### config.mk
export PLATFORM = ihp-sg13g2
export DESIGN_NAME = console_detect
export DESIGN_NICKNAME = d
export VERILOG_FILES = /design/src/rtl/coolgirl_console_pkg.sv /design/src/rtl/sync_bit.sv /design/src/rtl/console_detect.sv
export SDC_FILE = /design/constraint.sdc
export NUM_CORES = 1
export LEC_CHECK = 0
export BUFFER_PORTS_ARGS = -buffer_cell sg13g2_buf_4
export CORE_MARGIN = 35
export CORE_UTILIZATION = 60
export DETAILED_ROUTE_END_ITERATION = 8
export PLACE_DENSITY = 0.82
export SLEW_MARGIN = 15
export SYNTH_ARGS = -nofsm -noshare
export SYNTH_HDL_FRONTEND = slang
export SYNTH_SLANG_ARGS = --single-unit
### constraint.sdc
create_clock -name m2 -period 1.7 [get_ports m2]
set_clock_uncertainty 0.15 [all_clocks]
set_input_delay 0.34 -clock m2 [delete_from_list [all_inputs] [get_ports m2]]
set_output_delay 0.34 -clock m2 [all_outputs]
set_load 0.03 [all_outputs]
### src/rtl/coolgirl_console_pkg.sv
// Shared encodings for the console detection block: FSM states, console_type codes
// and a small constant helper.
package coolgirl_console_pkg;

    typedef enum logic [1:0] {
        ST_INIT    = 2'd0,
        ST_SETTLE  = 2'd1,
        ST_OBSERVE = 2'd2,
        ST_DONE    = 2'd3
    } det_state_t;

    localparam logic [1:0] CONSOLE_ORIGINAL      = 2'b00;
    localparam logic [1:0] CONSOLE_NEW_FAMICLONE = 2'b01;
    localparam logic [1:0] CONSOLE_UNKNOWN       = 2'b10;

    function automatic int max3(input int a, input int b, input int c);
        int m;
        m = (a > b) ? a : b;
        return (m > c) ? m : c;
    endfunction

endpackage

### src/rtl/sync_bit.sv
// Single-bit multi-flop synchronizer; resets to 1 so active-low strobes read idle.
module sync_bit #(
    parameter int STAGES = 2
) (
    input  logic clk,
    input  logic rst_n,
    input  logic d,
    output logic q
);
    localparam int S = (STAGES < 2) ? 2 : STAGES;

    logic [S-1:0] ff;

    always_ff @(posedge clk or negedge rst_n) begin
        if (!rst_n) ff <= '1;
        else        ff <= {ff[S-2:0], d};
    end

    assign q = ff[S-1];
endmodule

### src/rtl/console_detect.sv
// Classifies the console by grounding CIRAM /CE and /A13, then checking whether the
// /A13 pin follows the inverse of A13 during PPU reads.
module console_detect
    import coolgirl_console_pkg::*;
#(
    parameter int INIT_CYCLES    = 15,
    parameter int SETTLE_CYCLES  = 4,
    parameter int SAMPLES        = 2,
    parameter int MISMATCH_MIN   = 1,
    parameter int TIMEOUT_CYCLES = 65535,
    parameter int SYNC_STAGES    = 2
) (
    input  logic                                m2,
    input  logic                                reset_n,
    input  logic                                rearm,
    input  logic                                ppu_rd_in,
    input  logic                                ppu_a13_in,
    input  logic                                ppu_not_a13_in,
    output logic                                ground_en,
    output logic                                detect_done,
    output logic [1:0]                          console_type,
    output logic [$clog2(2*SAMPLES+1)-1:0]      mismatch_cnt
);
    localparam int CW = $clog2(max3(INIT_CYCLES, SETTLE_CYCLES, TIMEOUT_CYCLES) + 1);
    localparam int MW = $clog2(2*SAMPLES + 1);
    localparam int PW = $clog2(SAMPLES + 1);

    localparam logic [CW-1:0] LD_INIT    = CW'(INIT_CYCLES);
    localparam logic [CW-1:0] LD_SETTLE  = CW'(SETTLE_CYCLES);
    localparam logic [CW-1:0] LD_TIMEOUT = CW'(TIMEOUT_CYCLES);
    localparam logic [PW-1:0] SAMP       = PW'(SAMPLES);
    localparam logic [MW-1:0] MCNT_MAX   = MW'(2*SAMPLES);
    localparam logic [31:0]   MM_MIN     = MISMATCH_MIN;

    logic rd_s, a13_s, na13_s;

    sync_bit #(.STAGES(SYNC_STAGES)) u_sync_rd   (.clk(m2), .rst_n(reset_n), .d(ppu_rd_in),      .q(rd_s));
    sync_bit #(.STAGES(SYNC_STAGES)) u_sync_a13  (.clk(m2), .rst_n(reset_n), .d(ppu_a13_in),     .q(a13_s));
    sync_bit #(.STAGES(SYNC_STAGES)) u_sync_na13 (.clk(m2), .rst_n(reset_n), .d(ppu_not_a13_in), .q(na13_s));

    det_state_t    state;
    logic [CW-1:0] cnt;
    logic [PW-1:0] lo_cnt, hi_cnt, lo_nxt, hi_nxt;
    logic [MW-1:0] mcnt_nxt;
    logic          accept, complete;

    // Next-state view of the sample counters lets completion beat a same-edge timeout.
    always_comb begin
        lo_nxt   = lo_cnt;
        hi_nxt   = hi_cnt;
        mcnt_nxt = mismatch_cnt;
        accept   = (state == ST_OBSERVE) && !rd_s &&
                   (a13_s ? (hi_cnt < SAMP) : (lo_cnt < SAMP));
        if (accept) begin
            if (a13_s) hi_nxt = hi_cnt + 1'b1;
            else       lo_nxt = lo_cnt + 1'b1;
            if ((na13_s == a13_s) && (mismatch_cnt < MCNT_MAX))
                mcnt_nxt = mismatch_cnt + 1'b1;
        end
        complete = (lo_nxt == SAMP) && (hi_nxt == SAMP);
    end

    always_ff @(posedge m2 or negedge reset_n) begin
        if (!reset_n) begin
            state        <= ST_INIT;
            cnt          <= LD_INIT;
            ground_en    <= 1'b1;
            detect_done  <= 1'b0;
            console_type <= CONSOLE_ORIGINAL;
            mismatch_cnt <= '0;
            lo_cnt       <= '0;
            hi_cnt       <= '0;
        end else if (rearm) begin
            state        <= ST_INIT;
            cnt          <= LD_INIT;
            ground_en    <= 1'b1;
            detect_done  <= 1'b0;
            console_type <= CONSOLE_ORIGINAL;
            mismatch_cnt <= '0;
            lo_cnt       <= '0;
            hi_cnt       <= '0;
        end else begin
            case (state)
                ST_INIT: begin
                    ground_en <= 1'b1;
                    if (cnt <= CW'(1)) begin
                        state     <= ST_SETTLE;
                        cnt       <= LD_SETTLE;
                        ground_en <= 1'b0;
                    end else begin
                        cnt <= cnt - 1'b1;
                    end
                end
                ST_SETTLE: begin
                    if (cnt <= CW'(1)) begin
                        state        <= ST_OBSERVE;
                        cnt          <= LD_TIMEOUT;
                        lo_cnt       <= '0;
                        hi_cnt       <= '0;
                        mismatch_cnt <= '0;
                    end else begin
                        cnt <= cnt - 1'b1;
                    end
                end
                ST_OBSERVE: begin
                    lo_cnt       <= lo_nxt;
                    hi_cnt       <= hi_nxt;
                    mismatch_cnt <= mcnt_nxt;
                    if (complete) begin
                        state        <= ST_DONE;
                        detect_done  <= 1'b1;
                        console_type <= (32'(mcnt_nxt) >= MM_MIN) ? CONSOLE_NEW_FAMICLONE
                                                                 : CONSOLE_ORIGINAL;
                    end else if (cnt <= CW'(1)) begin
                        state        <= ST_DONE;
                        detect_done  <= 1'b1;
                        console_type <= CONSOLE_UNKNOWN;
                    end else begin
                        cnt <= cnt - 1'b1;
                    end
                end
                default: begin
                    detect_done <= 1'b1;
                end
            endcase
        end
    end
endmodule

Yosys cells after proc, flatten, opt, wreduce, memory -nomap -nowiden. Cells that the tools add are included.

Bits in registers: 35. Input bits: 6. Output and inout port bits: 7. Logic and storage cells: 86.

$add $sub $neg: 4. Magnitude comparators: 5. Eq/ne operators: 11. Muxes and demuxes: 38. Reduce and logical (&&, ||, !) cells: 17.

Operator list (number): 16-bit 2-to-1 mux (5); 16-bit one-hot mux with 3 select lines (1); 2-bit 2-to-1 mux (15); 16-bit by 1-bit <= comparator with 1-bit output (second input constant) (1); 16-bit by 1-bit subtractor with 16-bit output (second input constant) (1); 3-bit 2-to-1 mux (4); 3-bit inequality test (second input constant) (4); 1-bit 2-to-1 mux (8); 2-bit one-hot mux with 2 select lines (2); 2-bit equality test (second input constant) (3); 2-bit one-hot mux with 3 select lines (1); 3-bit one-hot mux with 2 select lines (1); 2-bit AND reduction (3); 3-bit nonzero test (2); 2-bit by 1-bit adder with 2-bit output (second input constant) (2); 1-bit logical AND (4); 2-bit less-than comparator (second input constant) (2); 4-bit by 3-bit inequality test with 1-bit output (second input constant) (1); 4-bit AND reduction (1); 2-bit nonzero test (2); 4-bit nonzero test (1); 3-bit by 1-bit adder with 3-bit output (second input constant) (1); 3-bit by 1-bit >= comparator with 1-bit output (second input constant) (1); 3-bit less-than comparator (second input constant) (1); other kinds (8) (8).

Depth between registers and ports, before layout. Gate-level depths: netlist of run 1.

Depth after elaboration: 9. Mapped depth: 7. Gate-level depth less buffers: 6.

By module. From an unflattened synthesis of run 1, not the netlist that was laid out.

Cells, all modules: 238. Area, all modules: 3692.1 µm².

Modules (own cells, without submodules): console_detect (instances 1, cells each 226, area an instance 3354.6 µm², seq. area each 1420.7 µm²); sync_bit (instances 3, cells each 4, area an instance 112.5 µm², seq. area each 98.0 µm²).

Least setup slack after synthesis of run 1. Ideal clock, no wire load.

Path type: register -> register. From: register cnt[6]. To: register cnt[1]. Setup time: 0.139 ns. Data arrival time: 1.198 ns. Data required time: 1.411 ns. Path slack: 0.213 ns. Cell stages (with the launch flop): 8. Path buffers: 1. Clock period less this slack: 1.487 ns. Cells stage by stage: dfrbpq_1 > nor4_2 > nand4_1 > or2_1 > buf_2 > mux2_1 > nor2_1 > nor4_1.

Cells in the longest elaborated chain, start to end: 4. Elaborated cells between the ends (all ways): 7. Those cells by class: order compare: 1; eq/ne: 1; mux: 4; reduce/logical: 1.

RTL lines: start: declaration (line console_detect.sv:42) `logic [CW-1:0] cnt;`; start signal: assignment (line console_detect.sv:91) `cnt <= cnt - 1'b1;`; start signal: assignment (line console_detect.sv:102) `cnt <= cnt - 1'b1;`; start signal: assignment (line console_detect.sv:119) `cnt <= cnt - 1'b1;`; 16-bit by 1-bit <= comparator with 1-bit output * (line console_detect.sv:86, console_detect.sv:95, console_detect.sv:114); 16-bit 2-to-1 mux, on equally long branches (line console_detect.sv:95, console_detect.sv:86); 16-bit one-hot mux with 3 select lines (line console_detect.sv:83) `case (state)`; 16-bit 2-to-1 mux (line console_detect.sv:73) `end else if (rearm) begin`.

Every way passes the cells marked *; elsewhere a longest branch is shown, timed or not. A chain may end at the register's enable or synchronous reset.

Final worst setup path of run 1.
From: register cnt[6]. To: register cnt[10].

Cells in the longest elaborated chain, start to end: 5. Elaborated cells between the ends (all ways): 10. Those cells by class: add/sub: 1; order compare: 1; eq/ne: 1; mux: 6; reduce/logical: 1.

RTL lines: 16-bit by 1-bit subtractor with 16-bit output (line console_detect.sv:91, console_detect.sv:102, console_detect.sv:119); 16-bit 2-to-1 mux (line console_detect.sv:114) `end else if (cnt <= CW'(1)) begin`; 16-bit 2-to-1 mux (line console_detect.sv:109) `if (complete) begin`; 16-bit one-hot mux with 3 select lines (line console_detect.sv:83); 16-bit 2-to-1 mux (line console_detect.sv:73).

Parallel ways exist; a longest one is shown, timed or not. The select of a mux whose other input is x is not followed.

==> impl_metrics.env, run 1 <==
export IMPL_report_final_setup_viol=0
export IMPL_ff_latch_area_um2=1710
export IMPL_globalRoute_totalOverflow=0
export IMPL_syn_num_nets=233
export IMPL_timing_setup_tns_ns=0
export IMPL_grt_pass1_wl_um=10800
export IMPL_maxClockFrequency_mhz=611
export IMPL_dp_hpwl_um=5120
export IMPL_outcome="finished, final reports clean"
export IMPL_hold_path_class="register to register"
export IMPL_dr_wl_metal4_um=551
export IMPL_final_net_count=275
export IMPL_path_max_fanout=8
export IMPL_ys_seq_area_frac=0.491
export IMPL_fp_dieW_um=146
export IMPL_p_int_mw=1.34
export IMPL_drc=0
export IMPL_top_level_ports=13
export IMPL_cts_hold_buffers_added=0
export IMPL_clock_tree_root_cell="buf_4"
export IMPL_number_of_global_route_vias_before_repair=1823
export IMPL_rows=19
export IMPL_cts_inserted_buffers=9
export IMPL_via_count=1888
export IMPL_well_tap_count=0
export IMPL_routed_via_density=6.94
export IMPL_die_area_um2=21400
export IMPL_post_synth_cell_area_avg_um2=15.4
export IMPL_clock_latency_ns=0.22
export IMPL_number_of_antenna_violations_at_the_first_check_in_global_routing=0
export IMPL_worst_ir_drop_vdd_v=0.00386
export IMPL_netSwitchingPower_mw=0.237
export IMPL_tightest_slew_ns=0.274
export IMPL_critical_path_max_stage_delay_ns=0.26
export IMPL_finalWirelength_um=6820
export IMPL_ctsLongestPathBuffers=2
export IMPL_cpLargestDelayFamily="simple AND/OR/NAND/NOR gates"
export IMPL_cts_clk_slew_worst_paths_ns=0.04
export IMPL_switching_fraction_of_total_power=0.150
export IMPL_critPathLaunchType="register"
export IMPL_cts_tree="built"
export IMPL_antenna_cells=0
export IMPL_dpl_instance_area_um2=3760
export IMPL_stdcell_count=272
export IMPL_maxSlewHeadroom=0.891
export IMPL_ys_ff_latch=35
export IMPL_share_comb_of_total_power=0.033
export IMPL_fillers=264
export IMPL_ys_warnings=1
export IMPL_synth_lib_cells_used_distinct=31
export IMPL_placeableCoreArea_um2=5450
export IMPL_io_buffers=12
export IMPL_final_max_slew_violation_count=0
export IMPL_tritoncts_num_sinks=35
export IMPL_leakagePower_nw=111
export IMPL_power_share_of_the_clock_group=0.254
export IMPL_hold_violations=0
export IMPL_wl_metal3_um=3150
export IMPL_initialDrtViolationCount=104
export IMPL_period_minus_slack_ns=1.64
export IMPL_worstSetupEndpointType="register"
export IMPL_syn_area_um2=3490
export IMPL_data_arrival_critical_path_ns=1.58
export IMPL_final_layout_size_suffix_gt1_frac=0.107
export IMPL_data_required_time_at_the_worst_endpoint_ns=1.64
export IMPL_placed_cells_incl_taps=254
export IMPL_pwr_density_cell_nw_per_um2=399
export IMPL_wl_per_instance_um=25.1
export IMPL_detail_route_wirelength_metal2_um=3090
export IMPL_detail_route_antenna_nets=0
export IMPL_post_cts_resize_count=0
export IMPL_finalCritPeriodShare=0.963
export IMPL_flow_area_growth_from_synthesis_pct=13.2
export IMPL_syn_instance_count=227
export IMPL_maximum_number_of_pins_on_one_net_before_global_route_repair=9
export IMPL_totalPowerFinal_mw=1.58
export IMPL_critical_path_top_cell_by_count="buf_1"
export IMPL_multiInputGateArea_um2=1610
export IMPL_groute_usage_overall=0.0427
export IMPL_finish_instance_area_um2=3960
export IMPL_number_of_max_fanout_violations_in_the_final_report=0
export IMPL_cpMaxStageDelayCell="nand4_1"
export IMPL_ctsHtreeMaxLevel=3
export IMPL_gp_routability_congestion=0.494
export IMPL_initial_core_util=0.642
export IMPL_power_sequential_fraction=0.712
export IMPL_dieHeight_um=146
export IMPL_criticalPathCategory="register to register"
export IMPL_critPathBufInv=2
export IMPL_worstPathCellList="nor4_2 > nand4_1 > nor2_2 > o21ai_1 > buf_1 > buf_1 > a22oi_1"
export IMPL_drt_pre_antenna_iters=4
export IMPL_max_cap_viol_count=0
==> final timing paths <==
check / startpoint / to / slack (ns) / cells after the start
max: cnt[6] / cnt[10] / 0.06 / 7
min: u_sync_na13.ff[0] / u_sync_na13.ff[1] / 0.05 / 0
max reg2reg: cnt[6] / cnt[10] / 0.06 / 7
min reg2reg: u_sync_na13.ff[0] / u_sync_na13.ff[1] / 0.05 / 0
max in group asynchronous: reset_n / mismatch_cnt[0] / 0.83 / 3
min in group asynchronous: reset_n / cnt[14] / 0.19 / 1
==> area by class of cell <==
class / count / share of cell area
Multi-Input combinational cell: 167 / 0.407
Sequential cell: 35 / 0.433
Inverter: 18 / 0.0248
Clock buffer: 9 / 0.0330
Clock inverter: 5 / 0.00688
Timing Repair Buffer: 38 / 0.0945
==> kinds of logic after synthesis <==
family / count (synthesis) / share of synthesized area
compound gates: 72 / 0.208
buf+inv: 25 / 0.0483
mux: 1 / 0.00519
flops: 35 / 0.491
simple gates: 93 / 0.244
xor+xnor: 1 / 0.00415
==> synth_stat cells <==
library cell | n | area [um2]
or3_1 | 3 | 38.1
nand2_1 | 11 | 79.8
a22oi_1 | 8 | 86.8
a21oi_2 | 1 | 14.5
inv_1 | 18 | 98.0
or2_1 | 8 | 72.6
a21oi_1 | 20 | 181
nand3b_1 | 3 | 38.1
dfrbpq_1 | 35 | 1710
a21o_1 | 10 | 127
and3_1 | 1 | 12.7
and4_1 | 1 | 14.5
buf_2 | 2 | 18.1
a221oi_1 | 3 | 43.5
buf_8 | 1 | 23.6
nand4_1 | 4 | 43.5
mux2_1 | 1 | 18.1
and2_1 | 4 | 36.3
nor2b_1 | 5 | 45.4
nor4_1 | 5 | 54.4
xnor2_1 | 1 | 14.5
nand2_2 | 1 | 10.9
o21ai_1 | 30 | 272
buf_1 | 4 | 29.0
nand2b_1 | 5 | 45.4
nor2_1 | 23 | 167
nor2_2 | 1 | 10.9
nor3_2 | 1 | 16.3
nand3_1 | 9 | 81.6
nor3_1 | 7 | 63.5
nor4_2 | 1 | 21.8
==> state kept, by name, summed over array words and instances, names as in the netlist, 2 cells and up <==
signal / flops
lo_cnt: 2
console_type: 2
u_sync_na13.ff: 2
state: 2
u_sync_a13.ff: 2
mismatch_cnt: 3
hi_cnt: 2
cnt: 16
u_sync_rd.ff: 2
==> metrics by stage <==
stage           util  hold WS, ns  setup slack (ns)
4_1_cts        0.719       0.0487            0.0661
3_5_place_dp   0.690       0.0381            0.0787
2_1_floorplan      -       0.0336             0.213
6_report       0.726       0.0465            0.0624
5_1_grt        0.726       0.0529           -0.0452
3_3_place_gp   0.690       0.0351             0.133
==> routing by layer <==
layer	track usage	share of wire	up-vias
Metal1	-	-	914
Metal2	0.0982	0.45	873
Metal3	0.0725	0.46	97
Metal4	0.00286	0.081	4
Metal5	0	0.0026	-
==> placed cells by master, fill, tap and decap left out, drive strengths merged, types with 9 or more instances in the layout <==
| cell | n |
|---|---|
| a21o | 10 |
| a21oi | 21 |
| buf | 47 |
| dfrbpq | 35 |
| inv | 23 |
| nand2 | 12 |
| nand3 | 9 |
| nor2 | 24 |
| o21ai | 30 |
==> power groups by stage <==
stage / registers [mW] / clock network (mW) / logic, mW
floorplan: 1.14 / 0 / 0.0242
global placement: 1.14 / 0 / 0.0463
detailed placement: 1.14 / 0 / 0.0481
CTS: 1.13 / 0.409 / 0.0483
global route: 1.13 / 0.441 / 0.0579
finish: 1.13 / 0.402 / 0.0526
==> what timing repair did <==
| action | CTS | global route |
|---|---|---|
| setup buffers | 0 | 4 |
| setup endpoints to repair | 0 | 4 |
| endpoints found under the hold margin | 0 | 0 |
(Power assumes the default switching activity.)
==> run 2: changes to the inputs <==
==> constraint.sdc (replaced) <==
create_clock -name m2 -period 1.8 [get_ports m2]
set_clock_uncertainty 0.15 [all_clocks]
set_input_delay 0.36 -clock m2 [delete_from_list [all_inputs] [get_ports m2]]
set_output_delay 0.36 -clock m2 [all_outputs]
set_load 0.03 [all_outputs]
==> impl_metrics.env, run 2 (synthesized netlist as in run 1, its figures left out) <==
export IMPL_outcome="finished, final reports clean"
export IMPL_number_of_global_route_vias_before_repair=1753
export IMPL_number_of_antenna_violations_at_the_first_check_in_global_routing=0
export IMPL_routed_via_density=6.78
export IMPL_rows=19
export IMPL_initial_core_util=0.642
export IMPL_groute_usage_overall=0.0427
export IMPL_tritoncts_num_sinks=35
export IMPL_data_required_time_at_the_worst_endpoint_ns=1.76
export IMPL_unrepaired_setup_endpoints_after_global_routing="no"
export IMPL_reg2reg_slack_ns=0.09
export IMPL_finish_instance_area_um2=3910
export IMPL_drt_pre_antenna_iters=4
export IMPL_globalRoute_totalOverflow=0
export IMPL_gp_routability_congestion=0.492
export IMPL_cts_clk_slew_worst_paths_ns=0.04
export IMPL_hold_violations=0
export IMPL_clock_tree_root_cell="buf_4"
export IMPL_netSwitchingPower_mw=0.219
export IMPL_grt_pass1_wl_um=10700
export IMPL_share_comb_of_total_power=0.032
export IMPL_dieHeight_um=146
export IMPL_largest_reg_flops=16
export IMPL_endpoint="cnt[3]"
export IMPL_critical_path_reg2reg_endpoint="cnt[3]"
export IMPL_hold_path_class="register to register"
export IMPL_max_cap_viol_count=0
export IMPL_cts_hold_buffers_added=0
export IMPL_worstSetupEndpointType="register"
export IMPL_critPathLaunchType="register"
export IMPL_ctsLongestPathBuffers=2
export IMPL_placed_cells_incl_taps=251
export IMPL_tightest_slew_ns=0.455
export IMPL_clock_latency_ns=0.22
export IMPL_initialDrtViolationCount=188
export IMPL_criticalPathCategory="register to register"
export IMPL_dr_wl_metal4_um=481
export IMPL_ctsHtreeMaxLevel=3
export IMPL_crit_reg2reg_launch="cnt[6]"
export IMPL_detail_route_wirelength_metal2_um=2980
export IMPL_detail_route_antenna_nets=0
export IMPL_place_ws_ns=0.102
export IMPL_finalCoreUtilization=0.718
export IMPL_layout_commonest_cell="dfrbpq_1"
export IMPL_cts_tree="built"
export IMPL_reg2regPathDepth=8
export IMPL_power_sequential_fraction=0.715
export IMPL_fin_ws_ns=0.0871
export IMPL_worstHoldPathCells=0
export IMPL_fp_dieW_um=146
export IMPL_path_max_fanout=7
export IMPL_final_net_count=270
export IMPL_drc=0
export IMPL_report_final_setup_viol=0
export IMPL_layout_cells_most_common_list="dfrbpq_1 (35), o21ai_1 (30), inv_1 (23), nor2_1 (23), buf_4 (21)"
export IMPL_worst_ir_drop_vdd_v=0.00680
export IMPL_finalWirelength_um=6630
export IMPL_critPathBufInv=2
export IMPL_die_area_um2=21400
export IMPL_data_arrival_critical_path_ns=1.67
export IMPL_cpLargestDelayFamily="simple AND/OR/NAND/NOR gates"
export IMPL_switching_fraction_of_total_power=0.148
export IMPL_period_minus_slack_ns=1.71
export IMPL_well_tap_count=0
export IMPL_power_share_of_the_clock_group=0.253
export IMPL_cpMaxStageDelayCell="dfrbpq_1"
export IMPL_io_buffers=12
export IMPL_totalPowerFinal_mw=1.48
export IMPL_final_layout_size_suffix_gt1_frac=0.105
export IMPL_critical_path_max_stage_delay_ns=0.24
export IMPL_via_count=1810
export IMPL_dp_hpwl_um=5130
export IMPL_placeableCoreArea_um2=5450
export IMPL_number_of_max_fanout_violations_in_the_final_report=0
export IMPL_crit_start="cnt[6]"
export IMPL_wl_per_instance_um=24.8
export IMPL_top_regs="cnt: 16 flops, mismatch_cnt: 3 flops"
export IMPL_final_max_slew_violation_count=0
export IMPL_worstPathCellList="nor4_2 > nand4_1 > buf_2 > nor2_2 > buf_1 > o21ai_1 > or2_1 > and3_1"
export IMPL_flow_area_growth_from_synthesis_pct=11.9
export IMPL_maximum_number_of_pins_on_one_net_before_global_route_repair=9
export IMPL_final_hold_slack_ns=0.0409
export IMPL_maxClockFrequency_mhz=584
export IMPL_p_int_mw=1.27
export IMPL_leakagePower_nw=116
export IMPL_maxSlewHeadroom=0.819
export IMPL_top_level_ports=13
export IMPL_registers_top_by_ff_count="cnt"
export IMPL_stdcell_count=267
export IMPL_cts_inserted_buffers=9
export IMPL_dpl_instance_area_um2=3740
export IMPL_wl_metal3_um=3120
export IMPL_critical_path_cell_count=8
export IMPL_timing_setup_tns_ns=0
export IMPL_finalCritPeriodShare=0.952
export IMPL_antenna_cells=0
export IMPL_pwr_density_cell_nw_per_um2=380
## run 2: worst min path at each step
| stage | startpoint | slack (ns) | to |
|---|---|---|---|
| after floorplan | u_sync_a13.ff[0] | 0.03 | u_sync_a13.ff[1] |
| after global placement | u_sync_a13.ff[0] | 0.03 | u_sync_a13.ff[1] |
| after detailed placement | u_sync_a13.ff[0] | 0.03 | u_sync_a13.ff[1] |
| after CTS | u_sync_a13.ff[0] | 0.04 | u_sync_a13.ff[1] |
| after global routing | u_sync_a13.ff[0] | 0.04 | u_sync_a13.ff[1] |
| final | u_sync_a13.ff[0] | 0.04 | u_sync_a13.ff[1] |
## run 2: worst register-to-register path: stages (launching register included)
cell and delay [ns]:
dfrbpq_1 0.24, nor4_2 0.23, nand4_1 0.21, buf_2 0.15, nor2_2 0.07, buf_1 0.17, o21ai_1 0.17, or2_1 0.14
and3_1 0.07
## run 2: metal layers
layer   up-vias  share of wire  global-route usage
Metal1      907              -                   -
Metal2      814           0.45              0.0984
Metal3       85           0.47              0.0733
Metal4        4          0.073             0.00143
Metal5        -         0.0071                   0
## run 2: area by class of cell
| type | instances | area, um2 |
|---|---|---|
| clock buffers | 9 | 131 |
| clock inverters | 5 | 27.2 |
| fillers | 259 | 1530 |
| inverters | 18 | 98.0 |
| multi-input cells | 167 | 1610 |
| flip-flops and latches | 35 | 1710 |
| repair buffers | 33 | 330 |
## run 2: what timing repair did
item	CTS	global route
endpoints found under the setup margin	0	8
resized for setup	0	0
setup buffers	0	2
## run 2: power groups by stage
stage                     Clock (mW)  Sequential, mW  Combinational [mW]
after floorplan                    0            1.07              0.0228
after global placement             0            1.07              0.0459
after detailed placement           0            1.07              0.0474
after CTS                      0.384            1.06              0.0474
after global routing           0.415            1.06              0.0522
final                          0.376            1.06              0.0477
